$ cat src/rtl/fetch_redirect_controller.sv
// Fetch PC sequencer. Owns the architectural fetch PC. It advances the PC
// sequentially and accepts redirects from the trap and branch units. Each
// accepted redirect opens a fixed-length flush window. When the window
// closes, fetch resumes at the captured target.
module fetch_redirect_controller #(
  parameter int                      addressWidth = 64,
  parameter logic [addressWidth-1:0] resetVector  = '0,
  parameter int                      instrBytes   = 4,
  parameter int                      flushCycles  = 3,
  parameter int                      countWidth   = 16
) (
  input  logic                    clock_i,
  input  logic                    reset_i,
  input  logic                    stall_i,
  input  logic                    is64Bit_i,
  input  logic                    fetchReady_i,
  input  logic                    branchValid_i,
  input  logic [addressWidth-1:0] branchTarget_i,
  input  logic                    trapValid_i,
  input  logic [addressWidth-1:0] trapTarget_i,
  output logic [addressWidth-1:0] PC_o,
  output logic                    fetchValid_o,
  output logic                    flush_o,
  output logic                    branchAck_o,
  output logic                    trapAck_o,
  output logic [countWidth-1:0]   redirectCount_o
);

  typedef enum logic [1:0] {BOOT, RUN, FLUSH} state_t;

  // Redirect request after trap-over-branch arbitration and normalisation.
  typedef struct packed {
    logic                    valid;
    logic                    is_trap;
    logic [addressWidth-1:0] target;
  } redirect_t;

  // Mask that keeps only the low 32 bits. Used in 32-bit mode.
  function automatic logic [addressWidth-1:0] low32_mask();
    logic [addressWidth-1:0] m;
    for (int i = 0; i < addressWidth; i++) m[i] = (i < 32);
    return m;
  endfunction

  localparam logic [addressWidth-1:0] LOW32_MASK   = low32_mask();
  localparam logic [addressWidth-1:0] PC_STEP      = addressWidth'(instrBytes);
  localparam logic [3:0]              FLUSH_RELOAD = 4'(flushCycles - 1);
  localparam logic [countWidth-1:0]   COUNT_ONE    = countWidth'(1);

  // Clear the alignment bits. In 32-bit mode, also drop everything above bit 31.
  // The 32-bit wrap of a sequential add also falls out of this mask.
  function automatic logic [addressWidth-1:0] normalise(
    input logic [addressWidth-1:0] addr,
    input logic                    mode64
  );
    logic [addressWidth-1:0] r;
    r      = addr;
    r[1:0] = 2'b00;
    if (!mode64) r = r & LOW32_MASK;
    return r;
  endfunction

  state_t                  state;
  logic [3:0]              flush_cnt;
  logic [addressWidth-1:0] target_q;
  redirect_t               req;
  logic [addressWidth-1:0] pc_seq;
  logic [countWidth-1:0]   count_next;

  // Arbitrate the two redirect sources. A trap always wins; a branch that
  // arrives in the same cycle as a trap is dropped.
  always_comb begin
    req = '0;
    if (trapValid_i) begin
      req.valid   = 1'b1;
      req.is_trap = 1'b1;
      req.target  = normalise(trapTarget_i, is64Bit_i);
    end else if (branchValid_i) begin
      req.valid   = 1'b1;
      req.is_trap = 1'b0;
      req.target  = normalise(branchTarget_i, is64Bit_i);
    end
  end

  // Next sequential PC, and the redirect count saturated at all-ones.
  always_comb begin
    pc_seq     = normalise(PC_o + PC_STEP, is64Bit_i);
    count_next = (&redirectCount_o) ? redirectCount_o : redirectCount_o + COUNT_ONE;
  end

  // Main sequencer: BOOT -> RUN, with RUN <-> FLUSH on redirects. All outputs are registered.
  always_ff @(posedge clock_i or posedge reset_i) begin
    if (reset_i) begin
      state           <= BOOT;
      PC_o            <= resetVector;
      fetchValid_o    <= 1'b0;
      flush_o         <= 1'b0;
      branchAck_o     <= 1'b0;
      trapAck_o       <= 1'b0;
      redirectCount_o <= '0;
      target_q        <= '0;
      flush_cnt       <= '0;
    end else begin
      // Acks are single-cycle pulses. Any cycle that does not accept a redirect clears them.
      branchAck_o <= 1'b0;
      trapAck_o   <= 1'b0;
      case (state)
        // One dead cycle after reset. Any request that arrives here is discarded.
        BOOT: begin
          state        <= RUN;
          fetchValid_o <= 1'b1;
        end
        RUN: begin
          if (req.valid) begin
            // A redirect is taken even while stalled.
            state           <= FLUSH;
            target_q        <= req.target;
            flush_cnt       <= FLUSH_RELOAD;
            flush_o         <= 1'b1;
            fetchValid_o    <= 1'b0;
            redirectCount_o <= count_next;
            trapAck_o       <= req.is_trap;
            branchAck_o     <= !req.is_trap;
          end else if (fetchReady_i && !stall_i) begin
            PC_o <= pc_seq;
          end
        end
        FLUSH: begin
          if (trapValid_i) begin
            // A trap restarts the window with its own target. A branch seen
            // here is younger than the flush, so it is squashed with no ack.
            target_q        <= req.target;
            flush_cnt       <= FLUSH_RELOAD;
            trapAck_o       <= 1'b1;
            redirectCount_o <= count_next;
          end else if (flush_cnt == 4'd0) begin
            state        <= RUN;
            PC_o         <= target_q;
            flush_o      <= 1'b0;
            fetchValid_o <= 1'b1;
          end else begin
            // The window drains at a fixed rate; stall_i has no effect here.
            flush_cnt <= flush_cnt - 4'd1;
          end
        end
        default: state <= BOOT;
      endcase
    end
  end

endmodule

$ cat config.mk
export PLATFORM = asap7
export DESIGN_NAME = fetch_redirect_controller
export DESIGN_NICKNAME = d
export VERILOG_FILES = /design/src/rtl/fetch_redirect_controller.sv
export SDC_FILE = /design/constraint.sdc
export NUM_CORES = 1
export LEC_CHECK = 0
export CAP_MARGIN = 30
export CORE_ASPECT_RATIO = 1.5
export CORE_UTILIZATION = 42
export CORNER = WC
export DETAILED_ROUTE_END_ITERATION = 8
export DONT_BUFFER_PORTS = 1
export GPL_TIMING_DRIVEN = 0
export PLACE_DENSITY_LB_ADDON = 0.15
export REMOVE_ABC_BUFFERS = 1
export SKIP_CTS_REPAIR_TIMING = 1
export SLEW_MARGIN = 20
export SYNTH_ARGS = -nofsm -noshare
export SYNTH_HDL_FRONTEND = slang
export SYNTH_SLANG_ARGS = --single-unit
$ cat constraint.sdc
# times in ps, capacitances in fF
create_clock -name clock_i -period 1229 [get_ports clock_i]
set_input_delay 122.9 -clock clock_i [delete_from_list [all_inputs] [get_ports clock_i]]
set_output_delay 122.9 -clock clock_i [all_outputs]
set_load 10 [all_outputs]
### Yosys cells after proc, flatten, opt, wreduce, memory -nomap -nowiden

Cells that the tools add are included.
W data, S select, Z words.

| operators by class | value |
|---|---|
| add/sub/neg operators | 3 |
| eq/ne operators | 9 |
| multiplexer cells | 38 |
| reduce and logical (&&, ||, !) cells | 14 |

Operators with widths:

| cell | number |
|---|---|
| $mux W64 | 9 |
| $pmux W64 S2 | 2 |
| $mux W66 | 2 |
| $add A64 B3 Y64 const B | 1 |
| $mux W16 | 3 |
| $pmux W16 S2 | 1 |
| $add A16 B1 Y16 const B | 1 |
| $reduce_and A16 Y1 | 1 |
| $mux W4 | 3 |
| $ne A2 B2 Y1 const B | 6 |
| $mux W1 | 10 |
| $reduce_and A3 Y1 | 3 |
| $pmux W4 S2 | 1 |
| $reduce_and A4 Y1 | 2 |
| $mux W2 | 3 |
| $pmux W2 S3 | 1 |
| $reduce_and A5 Y1 | 1 |
| $logic_not A4 Y1 | 1 |
| $pmux W1 S2 | 2 |
| $sub A4 B1 Y4 const B | 1 |
| $ne A3 B3 Y1 const B | 1 |
| $pmux W1 S3 | 1 |
| $reduce_bool A3 Y1 | 1 |
| $eq A2 B1 Y1 const B | 1 |
| 5 further kinds | 6 |

| word-level totals | value |
|---|---|
| flip-flop bits (word level) | 154 |
| output and inout port bits | 84 |

### Longest topological paths before layout

Gate-level depths: netlist of the first run.

| depth | value |
|---|---|
| depth in word-level cells | 6 |
| mapped depth | 8 |

### Least setup slack after synthesis of the first run

OpenSTA, ideal clock, no wires.

| timing | value |
|---|---|
| path kind | flip-flop to flip-flop |
| from | register PC_o[24] |
| to | register PC_o[44] |
| setup time | 41.4 ps |
| arrival time | 548.8 ps |
| data required time | 1187.6 ps |
| slack | 638.8 ps |
| stages on the path, launching flop included | 9 |
| path buffers | 2 |
| period minus slack after synthesis | 590.2 ps |
| cell sequence | DFFASRHQNx1 BUFx4f OR5x1 OR4x1 OR4x1 BUFx3 OR5x1 OA33x2 OAI22x1 |

| on the way | value |
|---|---|
| longest elaborated chain between the ends | 5 |

RTL lines:

| element | line | RTL |
|---|---|---|
| from (decl) | 21 | `output logic [addressWidth-1:0] PC_o,` |
| from (signal assigned) | 95 | `PC_o <= resetVector;` |
| from (signal assigned) | 125 | `PC_o <= pc_seq;` |
| from (signal assigned) | 138 | `PC_o <= target_q;` |
| $add A64 B3 Y64 | 87 | `pc_seq = normalise(PC_o + PC_STEP, is64Bit_i);` |
| $mux W64 | 59 | `if (!mode64) r = r & LOW32_MASK;` |
| $mux W64 | 124 | `end else if (fetchReady_i && !stall_i) begin` |
| $mux W64 | 114 | `if (req.valid) begin` |
| $pmux W64 S2 | 107 | `case (state)` |

Every way passes these cells. The select of a mux whose other input is x is not followed.
A chain may end at the register's enable or synchronous reset.

### Worst setup path in the final report of the first run

| timing | value |
|---|---|
| from | register state[1] |
| to | register PC_o[58] |

| on the way | value |
|---|---|
| longest elaborated chain between the ends | 3 |

RTL lines:

| element | line | RTL |
|---|---|---|
| from (decl) | 63 | `state_t state;` |
| from (signal assigned) | 94 | `state <= BOOT;` |
| from (signal assigned) | 110 | `state <= RUN;` |
| from (signal assigned) | 116 | `state <= FLUSH;` |
| $eq A2 B2 Y1 or $eq A2 B1 Y1 (tied branches) | 107 |  |
| $ne A2 B2 Y1 (no line) or $reduce_bool A2 Y1 (tied branches) | - |  |
| $reduce_and A5 Y1 (no line) | - |  |

Several ways; a longest one is shown, not always the timed one.

==> impl_metrics.env, run 1 <==
export IMPL_r2r_start="state[1]"
export IMPL_grt_pass1_wl_um=4880
export IMPL_min_period_over_period=0.657
export IMPL_slew_violations=0
export IMPL_grt_overflow=0
export IMPL_drive_above_1_share=0.186
export IMPL_root_buffer="BUFx4"
export IMPL_viasPerCell=7.74
export IMPL_min_period_ps=807
export IMPL_hold_class="primary input to flip-flop"
export IMPL_numPortBuffers=0
export IMPL_fmax_ghz=1.24
export IMPL_synth_area_leaders="DFFASRHQNx1 (45%), AO21x1 (5.9%), AO22x1 (5.9%)"
export IMPL_crit_arrival_ps=922
export IMPL_pin_count=219
export IMPL_top_usage_layer="M2"
export IMPL_crit_fanout=12
export IMPL_worst_setup_path_start_kind="flip-flop"
export IMPL_grt_max_degree=70
export IMPL_r2r_slack_ps=422
export IMPL_yosysWarnings=1
export IMPL_grt_util_m4=0.0373
export IMPL_nNetsFinal=1201
export IMPL_rows=78
export IMPL_hold_viol_final=0
export IMPL_leakage_nw=1380
export IMPL_insertion_delay_ps=127
export IMPL_use_m2=0.224
export IMPL_synth_cell_types=30
export IMPL_final_setup_worst_slack_ps=422
export IMPL_yosysSeqAreaShare=0.446
export IMPL_finalSetupViolCount=0
export IMPL_dp_cells=1200
export IMPL_reg2regPathDepth=11
export IMPL_r2r_end="PC_o[58]"
export IMPL_syn_area_um2=127
export IMPL_grt_usage=0.104
export IMPL_die_w_um=16.2
export IMPL_syn_inst=925
export IMPL_cts_tree="built"
export IMPL_yosysTopAreaCell="DFFASRHQNx1"
export IMPL_hold_start="trapValid_i"
export IMPL_routed_wl_um=3260
export IMPL_coreArea_um2=298
export IMPL_peakVddDrop_v=0.00106
export IMPL_wl_per_cell_um=2.64
export IMPL_synthToLayoutAreaGrowth_pct=14.0
export IMPL_synth_top_area_frac=0.446
export IMPL_final_cells=1235
export IMPL_dp_hpwl_um=2410
export IMPL_whs_endpoint="trapAck_o"
export IMPL_diodes=0
export IMPL_gp_congestion=0.537
export IMPL_p_total_uw=586
export IMPL_cts_made_buffers=17
export IMPL_syn_mean_instance_area_um2=0.138
export IMPL_drt_iter0_drc=250
export IMPL_antenna_left=0
export IMPL_dp_slack_ps=425
export IMPL_cts_buffer_depth=2
export IMPL_start_util=0.428
export IMPL_h_tree_depth=4
export IMPL_fin_setup_tns_ps=0
export IMPL_critical_path_class="flip-flop to flip-flop"
export IMPL_required_ps=1344
export IMPL_drc_errors=0
export IMPL_grt_pass1_vias=8933
export IMPL_slew_headroom=0.274
export IMPL_multiInputGateArea_um2=58.3
export IMPL_skew_ps=7.81
export IMPL_rsz0062_at_grt="false"
export IMPL_path_clk_slew_ps=23
export IMPL_synth_seq_cells=150
export IMPL_dieArea_um2=378
export IMPL_drt_pass1_iter_count=5
export IMPL_fill_cells=1577
export IMPL_outcome="finished clean"
export IMPL_whs_path_depth=1
export IMPL_dr_total_vias=9563
export IMPL_critPathCaptureType="flip-flop"
export IMPL_pwr_density_cell_nw_per_um2=4030
export IMPL_worstMarginPinSlew_ps=232
export IMPL_maxCapViolCount=0
export IMPL_clock_sinks=150
export IMPL_register_area_um2=56.9
export IMPL_die_h_um=23.3
export IMPL_grt_use_m3=0.214
-- area by class of cell --
class / count / share of cell area
Clock buffer: 21 / 0.0277
Clock inverter: 11 / 0.00602
Inverter: 154 / 0.0467
Multi-Input combinational cell: 546 / 0.402
Sequential cell: 150 / 0.391
Tap cell: 156 / 0.0313
Tie cell: 152 / 0.0458
Timing Repair Buffer: 45 / 0.0495
-- flip-flops by register name, summed over array words and instances (netlist names) --
name and cells:
PC_o 62, branchAck_o 1, fetchValid_o 1, flush_cnt 4, flush_o 1, redirectCount_o 16
state 2, target_q 62, trapAck_o 1
-- worst max-delay path: stages, from the launching register on --
cell         delay (ps)
DFFASRHQNx1         146
INVx1               129
AND5x1              112
NOR2x1               64
BUFx3                54
BUFx6f               34
BUFx4f               37
BUFx6f               34
BUFx4f               36
OR3x1                46
OA211x2              49
OR3x1                46
-- stage by stage --
step / utilization / hold slack, ps / instance area [µm²]
2_1_floorplan: - / 79.5 / 129
3_3_place_gp: 0.447 / 81.7 / 133
3_5_place_dp: 0.470 / 84.2 / 140
4_1_cts: 0.486 / -23.4 / 145
5_1_grt: 0.488 / 5.69 / 145
6_report: 0.488 / 15.5 / 145
-- how the worst max path moves through the flow --
stage / from / end / slack, ps / cells after the start
after global placement: reset_i / target_q[38] / 133 / 1
after global routing: state[1] / PC_o[58] / 393 / 11
after floorplan: reset_i / PC_o[10] / 389 / 1
final: state[1] / PC_o[58] / 422 / 11
after CTS: state[1] / PC_o[58] / 421 / 11
after detailed placement: state[1] / PC_o[58] / 425 / 11
-- synthesized netlist by cell type --
cell	count
TIEHIx1	1
NOR3x1	4
OA33x2	4
AND2x2	19
OA21x2	62
OR3x1	47
NOR2x1	25
OR2x2	19
AO221x1	32
AND5x1	6
OAI21x1	14
OAI22x1	11
XNOR2x2	10
BUFx2	70
NAND2x1	4
DFFASRHQNx1	150
NAND3x1	1
AND3x1	45
TIELOx1	1
AOI22x1	8
AOI21x1	12
BUFx3	2
BUFx4f	1
INVx1	154
AO32x1	31
OA211x2	9
OR4x1	27
OR5x1	13
AO22x1	57
AO21x1	86
-- cell usage in the layout, fill, tap and decap left out, drive strengths merged --
| master | instances |
|---|---|
| INV | 165 |
| DFFASRHQN | 150 |
| TIEHI | 150 |
| AO21 | 86 |
| BUF | 66 |
| OA21 | 62 |
| AO22 | 57 |
| OR3 | 47 |
| AND3 | 45 |
| AO221 | 32 |
| AO32 | 31 |
| OR4 | 27 |
| NOR2 | 25 |
| OR2 | 19 |
| AND2 | 19 |
| OAI21 | 14 |
| OR5 | 13 |
| AOI21 | 12 |
| OAI22 | 11 |
| XNOR2 | 10 |
| OA211 | 9 |
| AOI22 | 8 |
| AND5 | 6 |
| NOR3 | 4 |
| NAND2 | 4 |
| OA33 | 4 |
| TIELO | 2 |
| NAND3 | 1 |
-- power breakdown --
part	internal [mW]	switching [mW]	total, mW
clock network	0.0560	0.0454	0.102
logic	0.101	0.182	0.284
registers	0.165	0.0354	0.200
total	0.322	0.262	0.586
-- metal layers --
| metal | vias up | share of wire | wire, µm |
|---|---|---|---|
| M1 | 3444 | - | - |
| M2 | 5366 | 0.36 | 1180 |
| M3 | 635 | 0.49 | 1610 |
| M4 | 118 | 0.10 | 334 |
| M5 | 0 | 0.041 | 132 |
| M6 | 0 | 0 | 0 |
| M7 | - | 0 | 0 |
-- cells by family after synthesis --
group / synth area share
buf+inv: 0.0952
xor+xnor: 0.0126
flops: 0.446
simple gates: 0.154
other cells: 0.000687
compound gates: 0.291
No activity file was read; power rests on OpenSTA's default activity.
==> run 2, diff against run 1 <==
==> constraint.sdc (replaced) <==
# times in ps, capacitances in fF
create_clock -name clock_i -period 690 [get_ports clock_i]
set_input_delay 69 -clock clock_i [delete_from_list [all_inputs] [get_ports clock_i]]
set_output_delay 69 -clock clock_i [all_outputs]
set_load 10 [all_outputs]
==> run 2 against run 1 <==
Against the previous run:
- sequential power grew 78%
- clock skew grew 0.86 ps
- non-clock buffer count grew 157
- clock power grew 77%
- die area is the same
- hold slack lost 7.9 ps
- wire length grew 5.5%
- maximum frequency grew 21%
==> impl_metrics.env, run 2 (same netlist as run 1, synthesis figures left out) <==
export IMPL_skew_ps=8.68
export IMPL_drt_iter0_drc=292
export IMPL_outcome="finished clean"
export IMPL_fill_cells=1638
export IMPL_path_clk_slew_ps=25
export IMPL_drive_above_1_share=0.295
export IMPL_diodes=0
export IMPL_slew_violations=0
export IMPL_wl_per_cell_um=2.47
export IMPL_dr_total_vias=10400
export IMPL_final_common_cell="BUFx2"
export IMPL_coreArea_um2=298
export IMPL_postLayoutCellArea_um2=157
export IMPL_r2r_start="state[0]"
export IMPL_drc_errors=0
export IMPL_crit_path_end="PC_o[58]"
export IMPL_cp_slowest_stage_delay_ps=135
export IMPL_min_period_over_period=0.968
export IMPL_r2r_end="PC_o[58]"
export IMPL_synthToLayoutAreaGrowth_pct=23.2
export IMPL_grt_pass1_vias=8933
export IMPL_crit_fanout=9
export IMPL_worstMarginPinSlew_ps=234
export IMPL_grt_usage=0.104
export IMPL_slowest_stage="DFFASRHQNx1"
export IMPL_drt_pass1_iter_count=5
export IMPL_rows=78
export IMPL_nNetsFinal=1358
export IMPL_dieArea_um2=378
export IMPL_dp_cells=1200
export IMPL_die_w_um=16.2
export IMPL_h_tree_depth=4
export IMPL_rsz0062_at_grt="false"
export IMPL_leakage_nw=1540
export IMPL_cts_tree="built"
export IMPL_clock_sinks=150
export IMPL_fin_setup_tns_ps=0
export IMPL_dp_slack_ps=-114
export IMPL_die_h_um=23.3
export IMPL_pwr_density_cell_nw_per_um2=7010
export IMPL_cts_buffer_depth=2
export IMPL_required_ps=783
export IMPL_dpl_instance_area_um2=140
export IMPL_min_period_ps=668
export IMPL_hold_viol_final=0
export IMPL_critPathCaptureType="flip-flop"
export IMPL_pin_count=219
export IMPL_grt_max_degree=70
export IMPL_peakVddDrop_v=0.00191
export IMPL_crit_chain="INVx2 -> AND5x1 -> NOR2x2 -> BUFx3 -> BUFx6f -> BUFx4f -> BUFx6f -> BUFx4f -> OR5x1 -> NOR2x1 -> OR3x1"
export IMPL_grt_overflow=0
export IMPL_critical_path_class="flip-flop to flip-flop"
export IMPL_top_regs="PC_o (62), target_q (62), redirectCount_o (16)"
export IMPL_gp_congestion=0.537
export IMPL_root_buffer="BUFx4"
export IMPL_r2r_slack_ps=22
export IMPL_numPortBuffers=0
export IMPL_grt_pass1_wl_um=4880
export IMPL_viasPerCell=7.44
export IMPL_antenna_left=0
export IMPL_finalSetupViolCount=0
export IMPL_reg2regPathDepth=11
export IMPL_worst_setup_path_start_kind="flip-flop"
export IMPL_cts_made_buffers=17
export IMPL_insertion_delay_ps=128
export IMPL_critPathLaunch="state[0]"
export IMPL_slew_headroom=0.269
export IMPL_final_cells=1392
export IMPL_start_util=0.428
export IMPL_crit_arrival_ps=761
export IMPL_fmax_ghz=1.50
export IMPL_routed_wl_um=3440
export IMPL_final_setup_worst_slack_ps=22.4
export IMPL_layout_common_cells="BUFx2 (159), INVx1 (151), DFFASRHQNx1 (150), TIEHIx1 (150), AO21x1 (86)"
export IMPL_dp_hpwl_um=2410
export IMPL_maxCapViolCount=0
export IMPL_hold_class="primary input to flip-flop"
## run 2: worst min path at each step
stage               slack [ps]             endpoint             from  depth (start not counted)
global placement            82             PC_o[26]     target_q[26]                          1
detailed placement          69  redirectCount_o[12]          reset_i                          1
floorplan                   72            trapAck_o      trapValid_i                          1
CTS                        -77  redirectCount_o[12]          reset_i                          1
finish                       8          target_q[6]  trapTarget_i[6]                          3
global route              -0.9          target_q[6]  trapTarget_i[6]                          3
## run 2: per-stage QoR
| stage | total power, mW | hold slack (ps) | util |
|---|---|---|---|
| 4_1_cts | 1.05 | -77.3 | 0.486 |
| 3_5_place_dp | 0.864 | 68.9 | 0.470 |
| 2_1_floorplan | 0.765 | 71.7 | - |
| 6_report | 1.10 | 7.64 | 0.527 |
| 5_1_grt | 1.14 | -0.885 | 0.527 |
| 3_3_place_gp | 0.835 | 81.7 | 0.447 |
## run 2: metal layers
layer,track usage,routed length [µm],vias up
M6,0,0,0
M2,0.224,1210,5817
M3,0.214,1740,658
M4,0.0373,347,125
M1,-,-,3758
M5,0.0328,132,0
M7,0,0,-
## run 2: layout make-up
type | instances | area, µm² | area share
clock buffer | 21 | 4.02 | 0.0256
inverter | 154 | 6.82 | 0.0435
tap | 156 | 4.55 | 0.0290
clock inverter | 11 | 0.875 | 0.00557
tie | 152 | 6.65 | 0.0423
sequential | 150 | 56.9 | 0.362
timing repair buffer | 202 | 18.6 | 0.119
multi-input combinational | 546 | 58.6 | 0.373
## run 2: worst max-delay path: cells and delay by family (launching register included)
kind	cells	cell delay (ps)
buffers and inverters	6	241
flip-flops	1	135
AND/OR/NAND/NOR	5	249
## run 2: power by group
part	switching, mW	total [mW]	internal, mW
registers	0.0622	0.356	0.293
clock network	0.0814	0.181	0.0998
logic	0.340	0.563	0.222
total	0.484	1.10	0.615
==> run 3, diff against run 2 <==
--- a/config.mk
+++ b/config.mk
@@ -12,8 +12,10 @@
 export DETAILED_ROUTE_END_ITERATION = 8
 export DONT_BUFFER_PORTS = 1
 export GPL_TIMING_DRIVEN = 0
+export MAX_ROUTING_LAYER = M5
 export PLACE_DENSITY_LB_ADDON = 0.15
 export REMOVE_ABC_BUFFERS = 1
+export SETUP_SLACK_MARGIN = 2.0
 export SKIP_CTS_REPAIR_TIMING = 1
 export SLEW_MARGIN = 20
 export SYNTH_ARGS = -nofsm -noshare
==> run 3 against run 2 <==
Against the previous run:
- wire length is 0.15% higher
- via count is 0.56% lower
- global-route usage up 3.2 points
- clock skew is 0.29 ps lower
- clock-buffer cell count unchanged
- cell count about the same
==> impl_metrics.env, run 3 (same netlist as run 1, synthesis figures left out) <==
export IMPL_viasPerCell=7.39
export IMPL_rows=78
export IMPL_p_sw_frac=0.440
export IMPL_wl_per_cell_um=2.47
export IMPL_min_period_over_period=0.967
export IMPL_coreArea_um2=298
export IMPL_diodes=0
export IMPL_antenna_left=0
export IMPL_grt_max_degree=70
export IMPL_hold_class="primary input to flip-flop"
export IMPL_grt_pass1_wl_um=4900
export IMPL_worstMarginPinSlew_ps=231
export IMPL_pin_count=219
export IMPL_insertion_delay_ps=127
export IMPL_start_util=0.428
export IMPL_finalSetupViolCount=0
export IMPL_fin_setup_tns_ps=0
export IMPL_routed_wl_um=3440
export IMPL_critPathCaptureType="flip-flop"
export IMPL_dr_total_vias=10300
export IMPL_worst_setup_path_start_kind="flip-flop"
export IMPL_path_clk_slew_ps=25
export IMPL_leakage_nw=1540
export IMPL_cts_buffer_depth=2
export IMPL_crit_fanout=9
export IMPL_wl_m2_um=1250
export IMPL_rsz0062_at_grt="false"
export IMPL_h_tree_depth=4
export IMPL_drt_iter0_drc=269
export IMPL_p_sw_uw=484
export IMPL_hold_viol_final=0
export IMPL_gp_congestion=0.572
export IMPL_combPwrFrac=0.512
export IMPL_pwr_density_cell_nw_per_um2=7010
export IMPL_dpl_instance_area_um2=140
export IMPL_wl_m3_um=1730
export IMPL_drt_pass1_iter_count=5
export IMPL_final_common_cell="BUFx2"
export IMPL_power_frac_seq=0.323
export IMPL_peakVddDrop_v=0.00192
export IMPL_required_ps=783
export IMPL_dieArea_um2=378
export IMPL_cts_made_buffers=17
export IMPL_grt_pass1_vias=8882
export IMPL_slowest_stage="DFFASRHQNx1"
export IMPL_die_w_um=16.2
export IMPL_critPathLaunch="state[0]"
export IMPL_skew_ps=8.39
export IMPL_layout_common_cells="BUFx2 (160), INVx1 (151), DFFASRHQNx1 (150), TIEHIx1 (150), AO21x1 (86)"
export IMPL_clock_sinks=150
export IMPL_wl_m4_um=318
export IMPL_slew_headroom=0.278
export IMPL_grt_usage=0.135
export IMPL_cp_slowest_stage_delay_ps=136
export IMPL_cts_tree="built"
export IMPL_maxCapViolCount=0
export IMPL_root_buffer="BUFx4"
export IMPL_pwr_share_clk=0.165
export IMPL_drive_above_1_share=0.296
export IMPL_hold_start="branchValid_i"
export IMPL_crit_arrival_ps=760
export IMPL_grt_overflow=0
export IMPL_top_regs="PC_o (62), target_q (62), redirectCount_o (16)"
export IMPL_dp_hpwl_um=2410
export IMPL_nNetsFinal=1359
export IMPL_r2r_start="state[0]"
export IMPL_synthToLayoutAreaGrowth_pct=23.3
export IMPL_intPower_uw=616
export IMPL_min_period_ps=667
export IMPL_postLayoutCellArea_um2=157
export IMPL_drc_errors=0
export IMPL_slew_violations=0
export IMPL_outcome="finished clean"
export IMPL_fmax_ghz=1.50
export IMPL_die_h_um=23.3
export IMPL_crit_chain="INVx2 -> AND5x1 -> NOR2x2 -> BUFx3 -> BUFx6f -> BUFx4f -> BUFx6f -> BUFx4f -> OR5x1 -> NOR2x1 -> OR3x1"
export IMPL_numPortBuffers=0
export IMPL_critical_path_class="flip-flop to flip-flop"
run 3: path summary, 6_finish.rpt:
check,to,slack (ps),cells after the start
max,PC_o[58],23,11
min,fetchValid_o,9,3
max reg2reg,PC_o[58],23,11
min reg2reg,PC_o[26],84,1
max in group asynchronous,target_q[50],536,6
min in group asynchronous,target_q[27],16,4
run 3: cell type report:
type	instances	area, µm²
fill	1637	141
tie	152	6.65
inverter	154	6.82
multi-input combinational	546	58.6
tap	156	4.55
clock buffer	21	4.02
timing repair buffer	203	18.7
sequential	150	56.9
clock inverter	11	0.875
run 3: power by group through the flow:
stage / combinational [mW] / clock [mW] / sequential, mW
2_1_floorplan: 0.414 / 0 / 0.351
3_3_place_gp: 0.470 / 0 / 0.365
3_5_place_dp: 0.501 / 0 / 0.363
4_1_cts: 0.503 / 0.185 / 0.359
5_1_grt: 0.589 / 0.191 / 0.361
6_report: 0.564 / 0.181 / 0.356
run 3: per-stage QoR:
stage	setup slack, ps	std cells	hold WS, ps	total power, mW	utilization
final	22.9	1393	9.34	1.10	0.527
after global placement	-353	1158	81.7	0.835	0.447
after floorplan	-96.2	1002	71.7	0.765	-
after global routing	4.58	1393	0.0169	1.14	0.527
after CTS	-119	1232	-77.3	1.05	0.486
after detailed placement	-114	1200	68.9	0.864	0.470
run 3: routing by layer:
metal / share of wire / GRT usage / vias up
M2: 0.36 / 0.230 / 5777
M6: 0 / - / 0
M7: 0 / - / -
M5: 0.041 / 0.0321 / 0
M4: 0.092 / 0.0319 / 115
M3: 0.50 / 0.214 / 648
M1: - / - / 3760
run 3: worst max-delay path, delay by kind of cell, from the launching register on:
family        cells  cell delay, ps
simple gates      5             249
buf+inv           6             241
flops             1             136
